--- src/rtl/stm_tx_frame_mux.sv ---
`default_nettype none
// ============================================================================
// Module  : stm_tx_frame_mux
// Brief   : STM-N transmit frame counter, registered source read-enable decode
//           and two-stage byte-interleaved output mux. Defining SCRAMBLE_EN adds
//           the frame-synchronous x^7+x^6+1 scrambler (requires WID = 8).
// Rev     : 1.0  initial release
// ============================================================================
module stm_tx_frame_mux #(
   parameter int              WID    = 8,
   parameter int              NSTS   = 3,
   parameter int              RWID   = 4,
   parameter int              CWID   = 7,
   parameter int              SWID   = 2,
   parameter int              AUPROW = 3,
   parameter logic [WID-1:0]  FILL   = {WID{1'b0}}
) (
   input  logic                 clk19,
   input  logic                 rst,
   input  logic                 fsync,
   input  logic [NSTS-1:0]      tug3act,
   output logic [RWID-1:0]      row,
   output logic [CWID-1:0]      col,
   output logic [SWID-1:0]      sts,
   output logic                 stmen,
   input  logic [WID-1:0]       stmdi,
   output logic                 au4en,
   input  logic [WID-1:0]       au4di,
   output logic                 vc4en,
   input  logic [WID-1:0]       vc4di,
   output logic [NSTS-1:0]      tug3en,
   input  logic [NSTS*WID-1:0]  tug3di,
   output logic [WID-1:0]       dataout,
   output logic                 fpout,
   output logic                 slip
);

   localparam logic [RWID-1:0] c_row_last = RWID'(8);
   localparam logic [CWID-1:0] c_col_last = CWID'(89);
   localparam logic [SWID-1:0] c_sts_last = SWID'(NSTS - 1);
   localparam logic [RWID-1:0] c_aup_row  = RWID'(AUPROW);

   localparam logic [2:0] c_sel_none = 3'd0;
   localparam logic [2:0] c_sel_stm  = 3'd1;
   localparam logic [2:0] c_sel_au4  = 3'd2;
   localparam logic [2:0] c_sel_vc4  = 3'd3;
   localparam logic [2:0] c_sel_tug  = 3'd4;
   localparam logic [2:0] c_sel_fill = 3'd5;

   logic [RWID-1:0] r_row, w_nrow;
   logic [CWID-1:0] r_col, w_ncol;
   logic [SWID-1:0] r_sts, w_nsts;
   logic            w_at_end;

   logic            r_stmen, r_au4en, r_vc4en, r_slip;
   logic [NSTS-1:0] r_tug3en, w_tug3en;
   logic            w_stmen, w_au4en, w_vc4en;
   logic [2:0]      r_sel1, w_sel1, r_sel2;
   logic [SWID-1:0] r_sts2;
   logic            w_fp1, r_fp2, r_fp;
   logic [WID-1:0]  w_tug, w_mux, w_byte, r_dout;

   // Next position: sts fastest, then col, then row; fsync forces (0,0,0).
   always_comb begin
      w_at_end = (r_row == c_row_last) && (r_col == c_col_last) && (r_sts == c_sts_last);
      w_nrow   = r_row;
      w_ncol   = r_col;
      w_nsts   = r_sts + SWID'(1);
      if (fsync) begin
         w_nrow = '0;
         w_ncol = '0;
         w_nsts = '0;
      end else if (r_sts == c_sts_last) begin
         w_nsts = '0;
         if (r_col == c_col_last) begin
            w_ncol = '0;
            w_nrow = (r_row == c_row_last) ? '0 : r_row + RWID'(1);
         end else begin
            w_ncol = r_col + CWID'(1);
         end
      end
   end

   // Enables decode the position being loaded so they line up with row/col/sts.
   always_comb begin
      w_stmen  = (w_ncol <= CWID'(2)) && (w_nrow != c_aup_row);
      w_au4en  = (w_ncol <= CWID'(2)) && (w_nrow == c_aup_row);
      w_vc4en  = (w_ncol >= CWID'(3)) && (w_ncol <= CWID'(5));
      w_tug3en = '0;
      for (int k = 0; k < NSTS; k++) begin
         w_tug3en[k] = (w_ncol >= CWID'(6)) && (w_nsts == SWID'(k)) && tug3act[k];
      end
      if (w_stmen)            w_sel1 = c_sel_stm;
      else if (w_au4en)       w_sel1 = c_sel_au4;
      else if (w_vc4en)       w_sel1 = c_sel_vc4;
      else if (|w_tug3en)     w_sel1 = c_sel_tug;
      else                    w_sel1 = c_sel_fill;
   end

   assign w_fp1 = (r_row == '0) && (r_col == '0) && (r_sts == '0);

   always_comb begin
      w_tug = '0;
      for (int k = 0; k < NSTS; k++) begin
         if (r_sts2 == SWID'(k)) w_tug = tug3di[k*WID +: WID];
      end
      case (r_sel2)
         c_sel_stm:  w_mux = stmdi;
         c_sel_au4:  w_mux = au4di;
         c_sel_vc4:  w_mux = vc4di;
         c_sel_tug:  w_mux = w_tug;
         c_sel_fill: w_mux = FILL;
         default:    w_mux = '0;
      endcase
   end

`ifdef SCRAMBLE_EN
   logic           w_nosc1, w_init1, r_nosc2, r_init2;
   logic [6:0]     r_scr, w_scr;
   logic [WID-1:0] w_key;

   assign w_nosc1 = (r_row == '0) && (r_col <= CWID'(2));
   assign w_init1 = (r_row == '0) && (r_col == CWID'(3)) && (r_sts == '0);

   // Key bits leave MSB first; the byte at (0,3,0) is keyed from the 7'h7F seed.
   always_comb begin
      w_scr = r_init2 ? 7'h7F : r_scr;
      w_key = '0;
      for (int b = WID - 1; b >= 0; b--) begin
         w_key[b] = w_scr[6];
         w_scr    = {w_scr[5:0], w_scr[6] ^ w_scr[5]};
      end
      w_byte = r_nosc2 ? w_mux : (w_mux ^ w_key);
   end

   always_ff @(posedge clk19 or posedge rst) begin
      if (rst) begin
         r_nosc2 <= 1'b0;
         r_init2 <= 1'b0;
         r_scr   <= 7'h7F;
      end else begin
         r_nosc2 <= w_nosc1;
         r_init2 <= w_init1;
         if (r_sel2 != c_sel_none) r_scr <= w_scr;
      end
   end
`else
   assign w_byte = w_mux;
`endif

   always_ff @(posedge clk19 or posedge rst) begin
      if (rst) begin
         r_row    <= c_row_last;
         r_col    <= c_col_last;
         r_sts    <= c_sts_last;
         r_stmen  <= 1'b0;
         r_au4en  <= 1'b0;
         r_vc4en  <= 1'b0;
         r_tug3en <= '0;
         r_sel1   <= c_sel_none;
         r_slip   <= 1'b0;
         r_sel2   <= c_sel_none;
         r_sts2   <= '0;
         r_fp2    <= 1'b0;
         r_fp     <= 1'b0;
         r_dout   <= '0;
      end else begin
         r_row    <= w_nrow;
         r_col    <= w_ncol;
         r_sts    <= w_nsts;
         r_stmen  <= w_stmen;
         r_au4en  <= w_au4en;
         r_vc4en  <= w_vc4en;
         r_tug3en <= w_tug3en;
         r_sel1   <= w_sel1;
         r_slip   <= fsync && !w_at_end;
         r_sel2   <= r_sel1;
         r_sts2   <= r_sts;
         r_fp2    <= w_fp1;
         r_fp     <= r_fp2;
         r_dout   <= (r_sel2 == c_sel_none) ? '0 : w_byte;
      end
   end

   assign row     = r_row;
   assign col     = r_col;
   assign sts     = r_sts;
   assign stmen   = r_stmen;
   assign au4en   = r_au4en;
   assign vc4en   = r_vc4en;
   assign tug3en  = r_tug3en;
   assign dataout = r_dout;
   assign fpout   = r_fp;
   assign slip    = r_slip;

endmodule
`default_nettype wire

--- config.mk ---
export PLATFORM = ihp-sg13g2
export DESIGN_NAME = stm_tx_frame_mux
export DESIGN_NICKNAME = d
export VERILOG_FILES = /design/src/rtl/stm_tx_frame_mux.sv
export SDC_FILE = /design/constraint.sdc
export NUM_CORES = 1
export LEC_CHECK = 0
export ABC_CLOCK_PERIOD_IN_PS = 1600
export BUFFER_PORTS_ARGS = -buffer_cell sg13g2_buf_2
export CORE_UTILIZATION = 50
export DETAILED_ROUTE_END_ITERATION = 8
export GPL_ROUTABILITY_DRIVEN = 0
export PLACE_DENSITY = 0.92
export REMOVE_ABC_BUFFERS = 1
export SYNTH_ARGS = -nofsm -noshare
export SYNTH_HDL_FRONTEND = slang
export SYNTH_SLANG_ARGS = --single-unit
--- constraint.sdc ---
create_clock -name clk19 -period 1.6 [get_ports clk19]
set_clock_uncertainty 0.15 [all_clocks]
set_input_delay 0.32 -clock clk19 [delete_from_list [all_inputs] [get_ports clk19]]
set_output_delay 0.32 -clock clk19 [all_outputs]
set_load 0.05 [all_outputs]
* Word level (Yosys, flattened, before mapping)
Index checks and enable logic that the tools add are counted.
** Operators by class
- Add/subtract/negate cells :: 3
- $mul :: 0
- Divide/modulo/power cells :: 0
- Order comparisons :: 4
- Equality and inequality tests :: 13
- Shift-type cells :: 0
- Muxes and demuxes :: 18
- Bitwise operators :: 0
- Reduce and logical (&&, ||, !) cells :: 22
** Operator list (number)
- 8-bit two-way mux :: 4
- 8-bit case mux with 4 select lines :: 1
- 7-bit two-way mux :: 3
- 4-bit two-way mux :: 4
- 1-bit logical AND :: 14
- 3-bit two-way mux :: 3
- 7-bit by 1-bit adder with 7-bit output (second input constant) :: 1
- 7-bit equality test (second input constant) :: 1
- 7-bit by 2-bit greater-or-equal comparator with 1-bit output (second input constant) :: 1
- 7-bit by 3-bit greater-or-equal comparator with 1-bit output (second input constant) :: 1
- 7-bit by 2-bit <= comparator with 1-bit output (second input constant) :: 1
- 7-bit by 3-bit <= comparator with 1-bit output (second input constant) :: 1
- 7-bit zero test :: 1
- 2-bit equality test (second input constant) :: 3
- 3-bit by 2-bit equality test with 1-bit output (second input constant) :: 2
- 2-bit zero test :: 3
- 4-bit by 1-bit adder with 4-bit output (second input constant) :: 1
- 2-bit by 1-bit equality test with 1-bit output (second input constant) :: 2
- 4-bit by 2-bit equality test with 1-bit output (second input constant) :: 1
- 4-bit equality test (second input constant) :: 1
- 4-bit zero test :: 1
- 2-bit two-way mux :: 2
- 4-bit by 2-bit inequality test with 1-bit output (second input constant) :: 1
- 3-bit by 1-bit equality test with 1-bit output (second input constant) :: 1
- 6 further kinds :: 6
** Storage, ports and cells
- Register bits :: 38
- Bits in latches :: 0
- Memory bits (writable) :: 0
- Memory bits (read-only) :: 0
- Input bits :: 54
- Output and inout port bits :: 29
- Memories :: 0

* Depth between registers and ports, before layout
Gate-level depths: netlist of run 1.
- Word-level depth :: 12
- Gate-level depth with buffers :: 7

* Least setup slack after synthesis of run 1
OpenSTA, ideal clock, no wires.
- Path type :: reg2reg
- From :: register r_sts[0], in the netlist sts[0]
- To :: register r_sel1[1]
- Setup time :: 118 ps
- Arrival :: 1260 ps
- Data required time :: 1332 ps
- Setup slack :: 72 ps
- Cell stages (with the launch flop) :: 7
- Buffers on the path :: 1
- Cell sequence :: dfrbpq_1 -> or3_1 -> buf_4 -> nor4_2 -> a221oi_1 -> a221oi_1 -> and2_1
** On the way
- Cells in the longest elaborated chain, start to end :: 8
** RTL lines
- start: declaration :: RTL line 52 : logic [SWID-1:0] r_sts, w_nsts;
- start signal: assignment :: RTL line 155 : r_sts <= c_sts_last;
- start signal: assignment :: RTL line 170 : r_sts <= w_nsts;
- 2-bit equality test (*) :: RTL line 73 : end else if (r_sts == c_sts_last) begin
- 7-bit two-way mux :: RTL line 73
- 7-bit two-way mux :: RTL line 69 : if (fsync) begin
- 7-bit by 2-bit greater-or-equal comparator with 1-bit output or 7-bit by 3-bit <= comparator with 1-bit output (tied branches) :: RTL line 88 : w_vc4en = (w_ncol >= CWID'(3)) && (w_ncol <= CWID'(5));
- 1-bit logical AND :: RTL line 88
- 3-bit two-way mux :: RTL line 95 : else if (w_vc4en) w_sel1 = c_sel_vc4;
- 3-bit two-way mux :: RTL line 94 : else if (w_au4en) w_sel1 = c_sel_au4;
- 3-bit two-way mux (*) :: RTL line 93 : if (w_stmen) w_sel1 = c_sel_stm;
- net w_sel1[1] :: RTL line 58 : logic [2:0] r_sel1, w_sel1, r_sel2;
- end signal: assignment :: RTL line 160 : r_sel1 <= c_sel_none;
- end signal: assignment :: RTL line 175 : r_sel1 <= w_sel1;
- end: declaration :: RTL line 58
The timed path passes the listed nets; every way through them passes the cells marked *.

* Worst setup path in the final report of run 1
- From :: register r_col[0], in the netlist col[0]
- To :: register r_tug3en[1], in the netlist tug3en[1]
** On the way
- Cells in the longest elaborated chain, start to end :: 7
** RTL lines
- start: declaration :: RTL line 51 : logic [CWID-1:0] r_col, w_ncol;
- start signal: assignment :: RTL line 154 : r_col <= c_col_last;
- start signal: assignment :: RTL line 169 : r_col <= w_ncol;
- 7-bit by 1-bit adder with 7-bit output or 7-bit equality test (tied branches) :: RTL line 79, 75
- 7-bit two-way mux :: RTL line 75 : if (r_col == c_col_last) begin
- 7-bit two-way mux (*) :: RTL line 73
- 7-bit two-way mux (*) :: RTL line 69
- 7-bit by 3-bit greater-or-equal comparator with 1-bit output (*) :: RTL line 91 : w_tug3en[k] = (w_ncol >= CWID'(6)) && (w_nsts == SWID'(k)) && tug3act[k];
- 1-bit logical AND (*) (2 in a row) :: RTL line 91
- net w_tug3en[1] :: RTL line 56 : logic [NSTS-1:0] r_tug3en, w_tug3en;
- end signal: assignment :: RTL line 174 : r_tug3en <= w_tug3en;
- end: declaration :: RTL line 56
Marks and branches as above.

==> flow_summary_export.csv, run 1 <==
group,metric,value,unit
outcome,status,"finished clean",
sta,tightest_slew,0.493,ns
sta,slew_violations,0,
yosys,synth_compound_area_share,14.1,%
routing,dr_wl_metal4,492,microns
clocking,path_clk_slew,0.04,ns
global_route,grt_max_degree,9,
sta,max_freq,0.655,GHz
routing,metal3_length,3700,microns
clocking,clockRootBuffer,"buf_4",
global_route,grt_pass1_vias,1919,
yosys,ys_seq_elements,38,
yosys,synthXorXnorAreaFrac,1.94,%
yosys,ys.flop_type,"dfrbpq_1",
clocking,clock_path_buffers,2,
yosys,synth_cell_types,31,
cells_and_area,layout_commonest_cell,"buf_2",
pwr,leakage,181,nW
placed_design,dp_slack,0.0224,ns
yosys,syn-cell-area,3740,sq um
setup_path,critPathKind,"flip-flop to flip-flop",
floorplan,ios,83,
routing,viasPerCell,5.99,
cells_and_area,layout.nets,394,
routing,dr.pass1.iters,4,
pwr,powerDensity,398,nW/um^2
floorplan,core,7150,sq um
yosys,syn_area_per_cell,16.3,sq um
clocking,tritoncts,"built",
yosys,muxShareOfSynthArea,5.34,%
setup_path,worstPathMaxFanout,6,
cells_and_area,drive_gt1_share,28.8,%
clocking,ctsHoldBuffers,0,
sta,setup_viol,0,
global_route,grt_usage,7.76,%
yosys,postSynthCellCount,230,
floorplan,fp.dieH,121,microns
setup_path,start_kind,"flip-flop",
global_route,grt_overflow_total,0,
pwr,vdd_ir_drop_max,4.29,mV
routing,drcViolationCount,0,
yosys,synth_comb_area_leader,"simple AND/OR/NAND/NOR gates",
floorplan,die_area,14800,sq um
setup_path,cp.arrival,1.46,ns
floorplan,rows,22,
min_path,hold_path_class,"flip-flop to flip-flop",
routing,initialDrtViolationCount,121,
sta,layout_min_cycle_time,1.53,ns
sta,finalWorstSetupSlack,0.0739,ns
yosys,ys.warnings.count,1,
cells_and_area,most-common-layout-cells,"buf_2 (82), dfrbpq_1 (38), nand2_1 (28), buf_1 (26), o21ai_1 (24)",
floorplan,start_util,52.3,%
routing,vias,2037,
setup_path,ff2ff_setup_slack,0.07,ns
routing,drt_wl_total,8340,microns
clocking,cts_buffers,9,
floorplan,nWellTaps,0,
sta,drv_fanout,0,
sta,period_share,95.4,%
routing,metal2_length,4150,microns
pwr,power.total,1.89,mW
global_route,antenna_found_initial,0,
floorplan,fp.dieW,121,microns
clocking,cts.htree.levels,3,
cells_and_area,nFillCells,347,
setup_path,required,1.53,ns
routing,postRouteAntennaNets,0,
run,maxCapViolCount,0,
clocking,cts.sinks,38,
cells_and_area,num_antenna_cells,0,
cells_and_area,syn_to_final_growth,26.8,%
clocking,clk-insertion-delay-late,0.22,ns
global_route,grt_pass1_wl,12500,microns
routing,avgRoutedWirePerCell,24.5,microns
placed_design,io_buffers,82,
setup_path,cp-end-kind,"flip-flop",
yosys,yosysSeqAreaShare,49.8,%
placed_design,dp_hpwl,6900,microns
sta,slew_headroom,80.3,%
yosys,synth-simple-area-share,23.9,%
sta,hold_violations,0,
## metrics by stage
stage               utilization [%]  instances  setup TNS, ns  hold slack [ns]  instance area, sq um
global placement               63.7        324              0           0.0344                  4550
CTS                            65.7        335              0           0.0435                  4690
finish                         66.3        340              0           0.0429                  4740
global route                   66.3        340       -0.00552           0.0444                  4740
floorplan                         -        219              0           0.0336                  3630
detailed placement             63.7        324              0           0.0362                  4550
## flip-flops by register name (all words and copies together) (netlist names), 2 cells and up
register	flops
col	7
tug3en	3
sts	2
r_sel1	3
r_sts2	2
row	4
dataout	8
r_sel2	3
## worst max-delay path: stages, from the launching register on
cell and delay [ns]:
dfrbpq_1 0.22, or3_2 0.20, buf_1 0.11, or2_1 0.15, a221oi_1 0.24, a221oi_1 0.10
buf_4 0.12, nor4_1 0.10
## report_power, final
| part | switching, mW | internal [mW] | total (mW) |
|---|---|---|---|
| clock | 0.201 | 0.209 | 0.410 |
| combinational | 0.112 | 0.0836 | 0.196 |
| sequential | 0.00736 | 1.27 | 1.28 |
## area by class of cell
type,count,area [sq um],share of cell area (%)
clock buffer,9,131,2.76
clock inverter,2,10.9,0.230
inverter,13,70.8,1.49
multi-input combinational,168,1690,35.8
sequential,38,1860,39.3
timing repair buffer,110,971,20.5
## synth_stat cells, types with 2 or more instances
cell type	n	area (sq um)
nor4_1	2	21.8
or3_1	4	50.8
a221oi_1	4	58.1
nand4_1	2	21.8
buf_1	7	50.8
nand2b_1	4	36.3
or4_1	2	29.0
nor2_1	16	116
nand2_1	28	203
nor3_1	8	72.6
inv_1	13	70.8
buf_4	2	29.0
xor2_1	2	29.0
nor2b_1	13	118
nand3_1	7	63.5
o21ai_1	24	218
a21oi_1	13	118
dfrbpq_1	38	1860
xnor2_1	3	43.5
and2_1	5	45.4
mux2_1	11	200
a22oi_1	10	108
or2_1	2	18.1
nor3_2	2	32.7
a21o_1	2	25.4
## logic make-up after synthesis
group / count (synthesis)
muxes: 11
AOI/OAI and AO/OA: 53
and+or+nand+nor: 99
buffers and inverters: 24
xor gates and xnor gates: 5
DFF: 38
## layer usage
| layer | share of wire (%) | track usage, % |
|---|---|---|
| Metal5 | 0 | 0 |
| Metal4 | 5.9 | 0 |
| Metal3 | 44 | 11.9 |
| Metal2 | 50 | 20.1 |
## what timing repair did
item                       4_1_cts  5_1_grt
setup endpoints to repair        0        6
resized for setup                0        1
setup buffers                    0        5
## final timing paths
| path | startpoint | endpoint | cells past startpoint |
|---|---|---|---|
| min in group asynchronous | rst | dataout[1] | 2 |
| max in group asynchronous | rst | r_sel2[1] | 3 |
| hold / removal | r_sel1[2] | r_sel2[2] | 0 |
| hold reg to reg | r_sel1[2] | r_sel2[2] | 0 |
| setup reg to reg | col[0] | tug3en[1] | 7 |
| setup / recovery | col[0] | tug3en[1] | 7 |
No activity file was read; power rests on OpenSTA's default activity.
==> run 2: changes to the inputs <==
--- a/config.mk
+++ b/config.mk
@@ -10,8 +10,9 @@
 export CORE_UTILIZATION = 50
 export DETAILED_ROUTE_END_ITERATION = 8
 export GPL_ROUTABILITY_DRIVEN = 0
-export PLACE_DENSITY = 0.92
+export PLACE_DENSITY = 0.82
 export REMOVE_ABC_BUFFERS = 1
+export SETUP_SLACK_MARGIN = 0.15
 export SYNTH_ARGS = -nofsm -noshare
 export SYNTH_HDL_FRONTEND = slang
 export SYNTH_SLANG_ARGS = --single-unit
==> run 2 against run 1 <==
Effect of this change:
- non-clock buffer count is 9 higher
- highest routed layer unchanged
- routed wire length fell by 0.86%
- critical endpoint is now r_sel1[0]
- utilization is 1.1 points higher
- clock power barely moved
- hold slack better by 0.0019 ns
- critical path depth rose by 1
==> flow_summary_export.csv, run 2 (same netlist as run 1, synthesis figures left out) <==
group,metric,value,unit
outcome,status,"finished clean",
global_route,metal2_usage,21.0,%
cells_and_area,instances_no_fill,349,
clocking,clk-insertion-delay-late,0.22,ns
setup_path,ff2ff_setup_slack,0.22,ns
clocking,tritoncts,"built",
sta,tightest_slew,0.447,ns
clocking,path_clk_slew,0.04,ns
cells_and_area,layout_commonest_cell,"buf_2",
floorplan,rows,22,
floorplan,start_util,52.3,%
setup_path,critPathKind,"flip-flop to flip-flop",
floorplan,die_area,14800,sq um
floorplan,fp.dieW,121,microns
setup_path,start_kind,"flip-flop",
setup_path,rr_worst_depth,8,
global_route,grt_pass1_vias,1914,
setup_path,cp-end-kind,"flip-flop",
global_route,grt_overflow_total,0,
global_route,grt_usage,7.69,%
floorplan,fp.dieH,121,microns
pwr,powerDensity,392,nW/um^2
cells_and_area,most-common-layout-cells,"buf_2 (86), dfrbpq_1 (33), buf_1 (31), nand2_1 (28), o21ai_1 (24)",
min_path,hold_path_class,"flip-flop to flip-flop",
sta,hold_violations,0,
routing,postRouteAntennaNets,0,
sta,slew_headroom,82.2,%
sta,finalHoldWorstSlack,0.0448,ns
clocking,cts.sinks,38,
sta,setup-tns-final,0,ns
cells_and_area,largest_register_ffs,8,
routing,drcViolationCount,0,
clocking,clockRootBuffer,"buf_4",
routing,initialDrtViolationCount,96,
placed_design,dp_slack,0.109,ns
run,maxCapViolCount,0,
cells_and_area,nFillCells,361,
clocking,clock_path_buffers,2,
setup_path,worstPathMaxFanout,7,
routing,viasPerCell,5.86,
cells_and_area,num_antenna_cells,0,
routing,avgRoutedWirePerCell,23.7,microns
clocking,cts.htree.levels,3,
setup_path,cp.arrival,1.31,ns
sta,finalWorstSetupSlack,0.215,ns
setup_path,path_delay_family,"simple AND/OR/NAND/NOR gates",
clocking,ctsHoldBuffers,0,
routing,dr.pass1.iters,4,
global_route,grtUsagemetal3,11.0,%
global_route,grt-busiest-layer,"Metal2",
sta,slew_violations,0,
global_route,grt_max_degree,9,
sta,grt_setup_unrepaired,"yes",
placed_design,io_buffers,82,
setup_path,critPathBufInv,3,
setup_path,worst-path-stages,8,
cells_and_area,syn_to_final_growth,28.9,%
floorplan,core,7150,sq um
sta,setup_viol,0,
routing,vias,2044,
placed_design,dp.cells,324,
sta,layout_min_cycle_time,1.38,ns
global_route,antenna_found_initial,0,
setup_path,reg2reg_to,"r_sel1[0]",
pwr,power.total,1.89,mW
setup_path,cp-startpoint,"col[0]",
placed_design,dp_hpwl,6720,microns
setup_path,path_cells,"or3_2 -> buf_1 -> nor4_2 -> a221oi_1 -> buf_1 -> buf_2 -> and2_1 -> a221oi_1",
sta,period_share,86.5,%
setup_path,rr_startpoint,"col[0]",
pwr,vdd_ir_drop_max,2.42,mV
global_route,grt_pass1_wl,12500,microns
floorplan,nWellTaps,0,
setup_path,required,1.53,ns
setup_path,setup.worst_path.end,"r_sel1[0]",
setup_path,cp_slowest_cell,"or3_2",
sta,max_freq,0.722,GHz
clocking,cts_buffers,9,
cells_and_area,layout.nets,403,
pwr,leakage,174,nW
cells_and_area,drive_gt1_share,30.9,%
routing,drt_wl_total,8260,microns
sta,drv_fanout,0,
global_route,metal4_usage,0,%
setup_path,slowest_delay,0.23,ns
floorplan,ios,83,
run 2: power by group:
part	total, mW	switching (mW)	internal, mW
clock	0.410	0.200	0.209
combinational	0.195	0.111	0.0840
sequential	1.28	0.00711	1.28
run 2: how the worst min path moves through the flow:
stage | start | endpoint | slack, ns | cells past startpoint
after CTS | r_sel1[0] | r_sel2[0] | 0.04 | 0
after floorplan | r_fp2 | fpout | 0.03 | 0
after global placement | r_sel1[2] | r_sel2[2] | 0.03 | 0
after detailed placement | r_sel1[1] | r_sel2[1] | 0.03 | 0
final | r_sel1[0] | r_sel2[0] | 0.04 | 0
after global routing | r_sel1[0] | r_sel2[0] | 0.05 | 0
run 2: layout make-up:
type                       count  area (sq um)  area share [%]
multi-input combinational    168          1700            35.3
sequential                    38          1870            38.8
clock buffer                   9           131            2.71
clock inverter                 2          10.9           0.226
timing repair buffer         119          1030            21.5
inverter                      13          70.8            1.47
run 2: repair_timing:
item | CTS | global route
setup endpoints to repair | 5 | 8
pin swaps | 3 | 9
setup buffers | 5 | 9
resized for setup | 1 | 9
run 2: through the flow:
stage          utilization (%)  cell area [sq um]
6_report                  67.4               4820
5_1_grt                   67.4               4820
4_1_cts                   66.2               4730
3_5_place_dp              63.6               4550
3_3_place_gp              63.6               4550
2_1_floorplan                -               3630
run 2: layer usage:
| layer | vias to the layer above | wire length (microns) |
|---|---|---|
| Metal1 | 1071 | - |
| Metal3 | 57 | 3520 |
| Metal4 | 0 | 260 |
| Metal5 | - | 0 |
| Metal2 | 916 | 4490 |
run 2: worst register-to-register path, delay by kind of cell, from the launching register on:
kind / cells / stage delay, ns
AND/OR/NAND/NOR: 3 / 0.44
buffers and inverters: 3 / 0.25
flip-flops: 1 / 0.20
AO/OA/AOI/OAI: 2 / 0.20
==> run 3: changes to the inputs <==
--- a/config.mk
+++ b/config.mk
@@ -11,6 +11,7 @@
 export DETAILED_ROUTE_END_ITERATION = 8
 export GPL_ROUTABILITY_DRIVEN = 0
 export PLACE_DENSITY = 0.82
+export RECOVER_POWER = 100
 export REMOVE_ABC_BUFFERS = 1
 export SETUP_SLACK_MARGIN = 0.15
 export SYNTH_ARGS = -nofsm -noshare
==> run 3 against run 2 <==
Effect of this change:
- hold slack better by 0.00093 ns
- design area is 1.8% lower
- clock power hardly changed
- sequential power hardly changed
- largest cell class unchanged
- fmax is 2.7% lower
- final cell count stayed put
- largest power group unchanged
- routed wire length is 0.27% lower
- first-iteration DRC count is 4.2% higher
- sequential share of layout area is 0.64 points higher
- via count is 0.54% lower
- combinational power is 4% lower
==> flow_summary_export.csv, run 3 (same netlist as run 1, synthesis figures left out) <==
group,metric,value,unit
outcome,status,"finished clean",
placed_design,dp_slack,0.109,ns
floorplan,fp.dieW,121,microns
routing,drt_wl_total,8240,microns
cells_and_area,largest_register_ffs,8,
sta,drv_fanout,0,
floorplan,nWellTaps,0,
routing,viasPerCell,5.83,
sta,setup_viol,0,
sta,period_share,88.9,%
setup_path,cp.arrival,1.39,ns
sta,layout_min_cycle_time,1.42,ns
cells_and_area,layout.nets,403,
pwr,powerDensity,398,nW/um^2
pwr,leakage,174,nW
clocking,tritoncts,"built",
placed_design,dp_hpwl,6720,microns
sta,tightest_slew,0.446,ns
cells_and_area,most-common-layout-cells,"buf_1 (66), buf_2 (52), dfrbpq_1 (35), nand2_1 (28), o21ai_1 (24)",
floorplan,core,7150,sq um
clocking,cts.sinks,38,
sta,finalHoldWorstSlack,0.0457,ns
floorplan,rows,22,
setup_path,critPathKind,"flip-flop to flip-flop",
setup_path,start_kind,"flip-flop",
routing,drcViolationCount,0,
cells_and_area,ff_latch_area,1870,sq um
floorplan,start_util,52.3,%
sta,grt_setup_unrepaired,"yes",
placed_design,dp.cells,324,
sta,slew_headroom,82.2,%
cells_and_area,multi_input_area,1690,sq um
floorplan,die_area,14800,sq um
cells_and_area,drive_gt1_share,19.5,%
setup_path,required,1.56,ns
sta,max_freq,0.703,GHz
sta,slew_violations,0,
routing,postRouteAntennaNets,0,
floorplan,fp.dieH,121,microns
routing,initialDrtViolationCount,100,
min_path,hold_path_class,"flip-flop to flip-flop",
setup_path,cp-end-kind,"flip-flop",
pwr,vdd_ir_drop_max,3.15,mV
sta,finalWorstSetupSlack,0.177,ns
run,maxCapViolCount,0,
clocking,cts.htree.levels,3,
routing,dr.pass1.iters,4,
global_route,grt_max_degree,9,
clocking,path_clk_slew,0.04,ns
cells_and_area,utilization,66.2,%
cells_and_area,num_antenna_cells,0,
sta,hold_violations,0,
sta,setup-tns-final,0,ns
global_route,grt_pass1_wl,12500,microns
floorplan,ios,83,
cells_and_area,instances_no_fill,349,
global_route,grt_overflow_total,0,
cells_and_area,layout_commonest_cell,"buf_1",
global_route,antenna_found_initial,0,
global_route,grt_pass1_vias,1914,
routing,avgRoutedWirePerCell,23.6,microns
setup_path,worstPathMaxFanout,7,
clocking,clockRootBuffer,"buf_4",
clocking,clock_path_buffers,2,
routing,vias,2033,
cells_and_area,syn_to_final_growth,26.6,%
clocking,cts_buffers,9,
global_route,grt_usage,7.69,%
clocking,clk-insertion-delay-late,0.22,ns
cells_and_area,nFillCells,382,
placed_design,io_buffers,82,
## run 3: cell types whose count changed in the layout (fill, tap and decap cells not counted), moves of 2 or more
cell,delta
buf_2,-34
buf_1,+35
dfrbpq_2,-2
dfrbpq_1,+2
## run 3: layout make-up
type / count / share of cell area [%]
Clock buffer: 9 / 2.76
Inverter: 13 / 1.50
Sequential cell: 38 / 39.5
Clock inverter: 2 / 0.230
Multi-Input combinational cell: 168 / 35.6
Timing Repair Buffer: 119 / 20.4
## run 3: metal layers
| metal | up-vias | track usage [%] | wire length [microns] |
|---|---|---|---|
| Metal3 | 52 | 11.0 | 3540 |
| Metal2 | 906 | 21.0 | 4480 |
| Metal1 | 1075 | - | - |
| Metal4 | 0 | 0 | 230 |
| Metal5 | - | 0 | 0 |
## run 3: repair_timing
action,CTS,global route
hold buffers,0,0
pin swaps,3,9
setup buffers,5,9
gates resized for setup,1,9
setup endpoints to repair,5,8
## run 3: report_power, final
group          internal [mW]  switching [mW]  total (mW)
Combinational         0.0776           0.111       0.188
Sequential              1.27         0.00677        1.28
Clock                  0.209           0.202       0.412
## run 3: critical path: stages, from the launching register on
cell      delay, ns
dfrbpq_1       0.20
or3_1          0.23
buf_1          0.10
nor4_2         0.13
a221oi_1       0.08
a221oi_1       0.14
buf_1          0.15
buf_1          0.09
inv_1          0.02
## run 3: worst paths after layout
path | cells past startpoint | slack, ns | to | startpoint
max in group asynchronous | 4 | 0.52 | row[1] | rst
hold reg to reg | 0 | 0.05 | r_sel2[1] | r_sel1[1]
setup / recovery | 8 | 0.18 | r_sel1[2] | col[0]
min in group asynchronous | 2 | 0.25 | dataout[5] | rst
setup reg to reg | 8 | 0.18 | r_sel1[2] | col[0]
hold / removal | 0 | 0.05 | r_sel2[1] | r_sel1[1]
## run 3: through the flow
step                total power, mW  instance area, sq um
floorplan                      1.40                  3630
global placement               1.48                  4550
detailed placement             1.49                  4550
CTS                            1.90                  4730
global route                   1.95                  4730
finish                         1.88                  4730
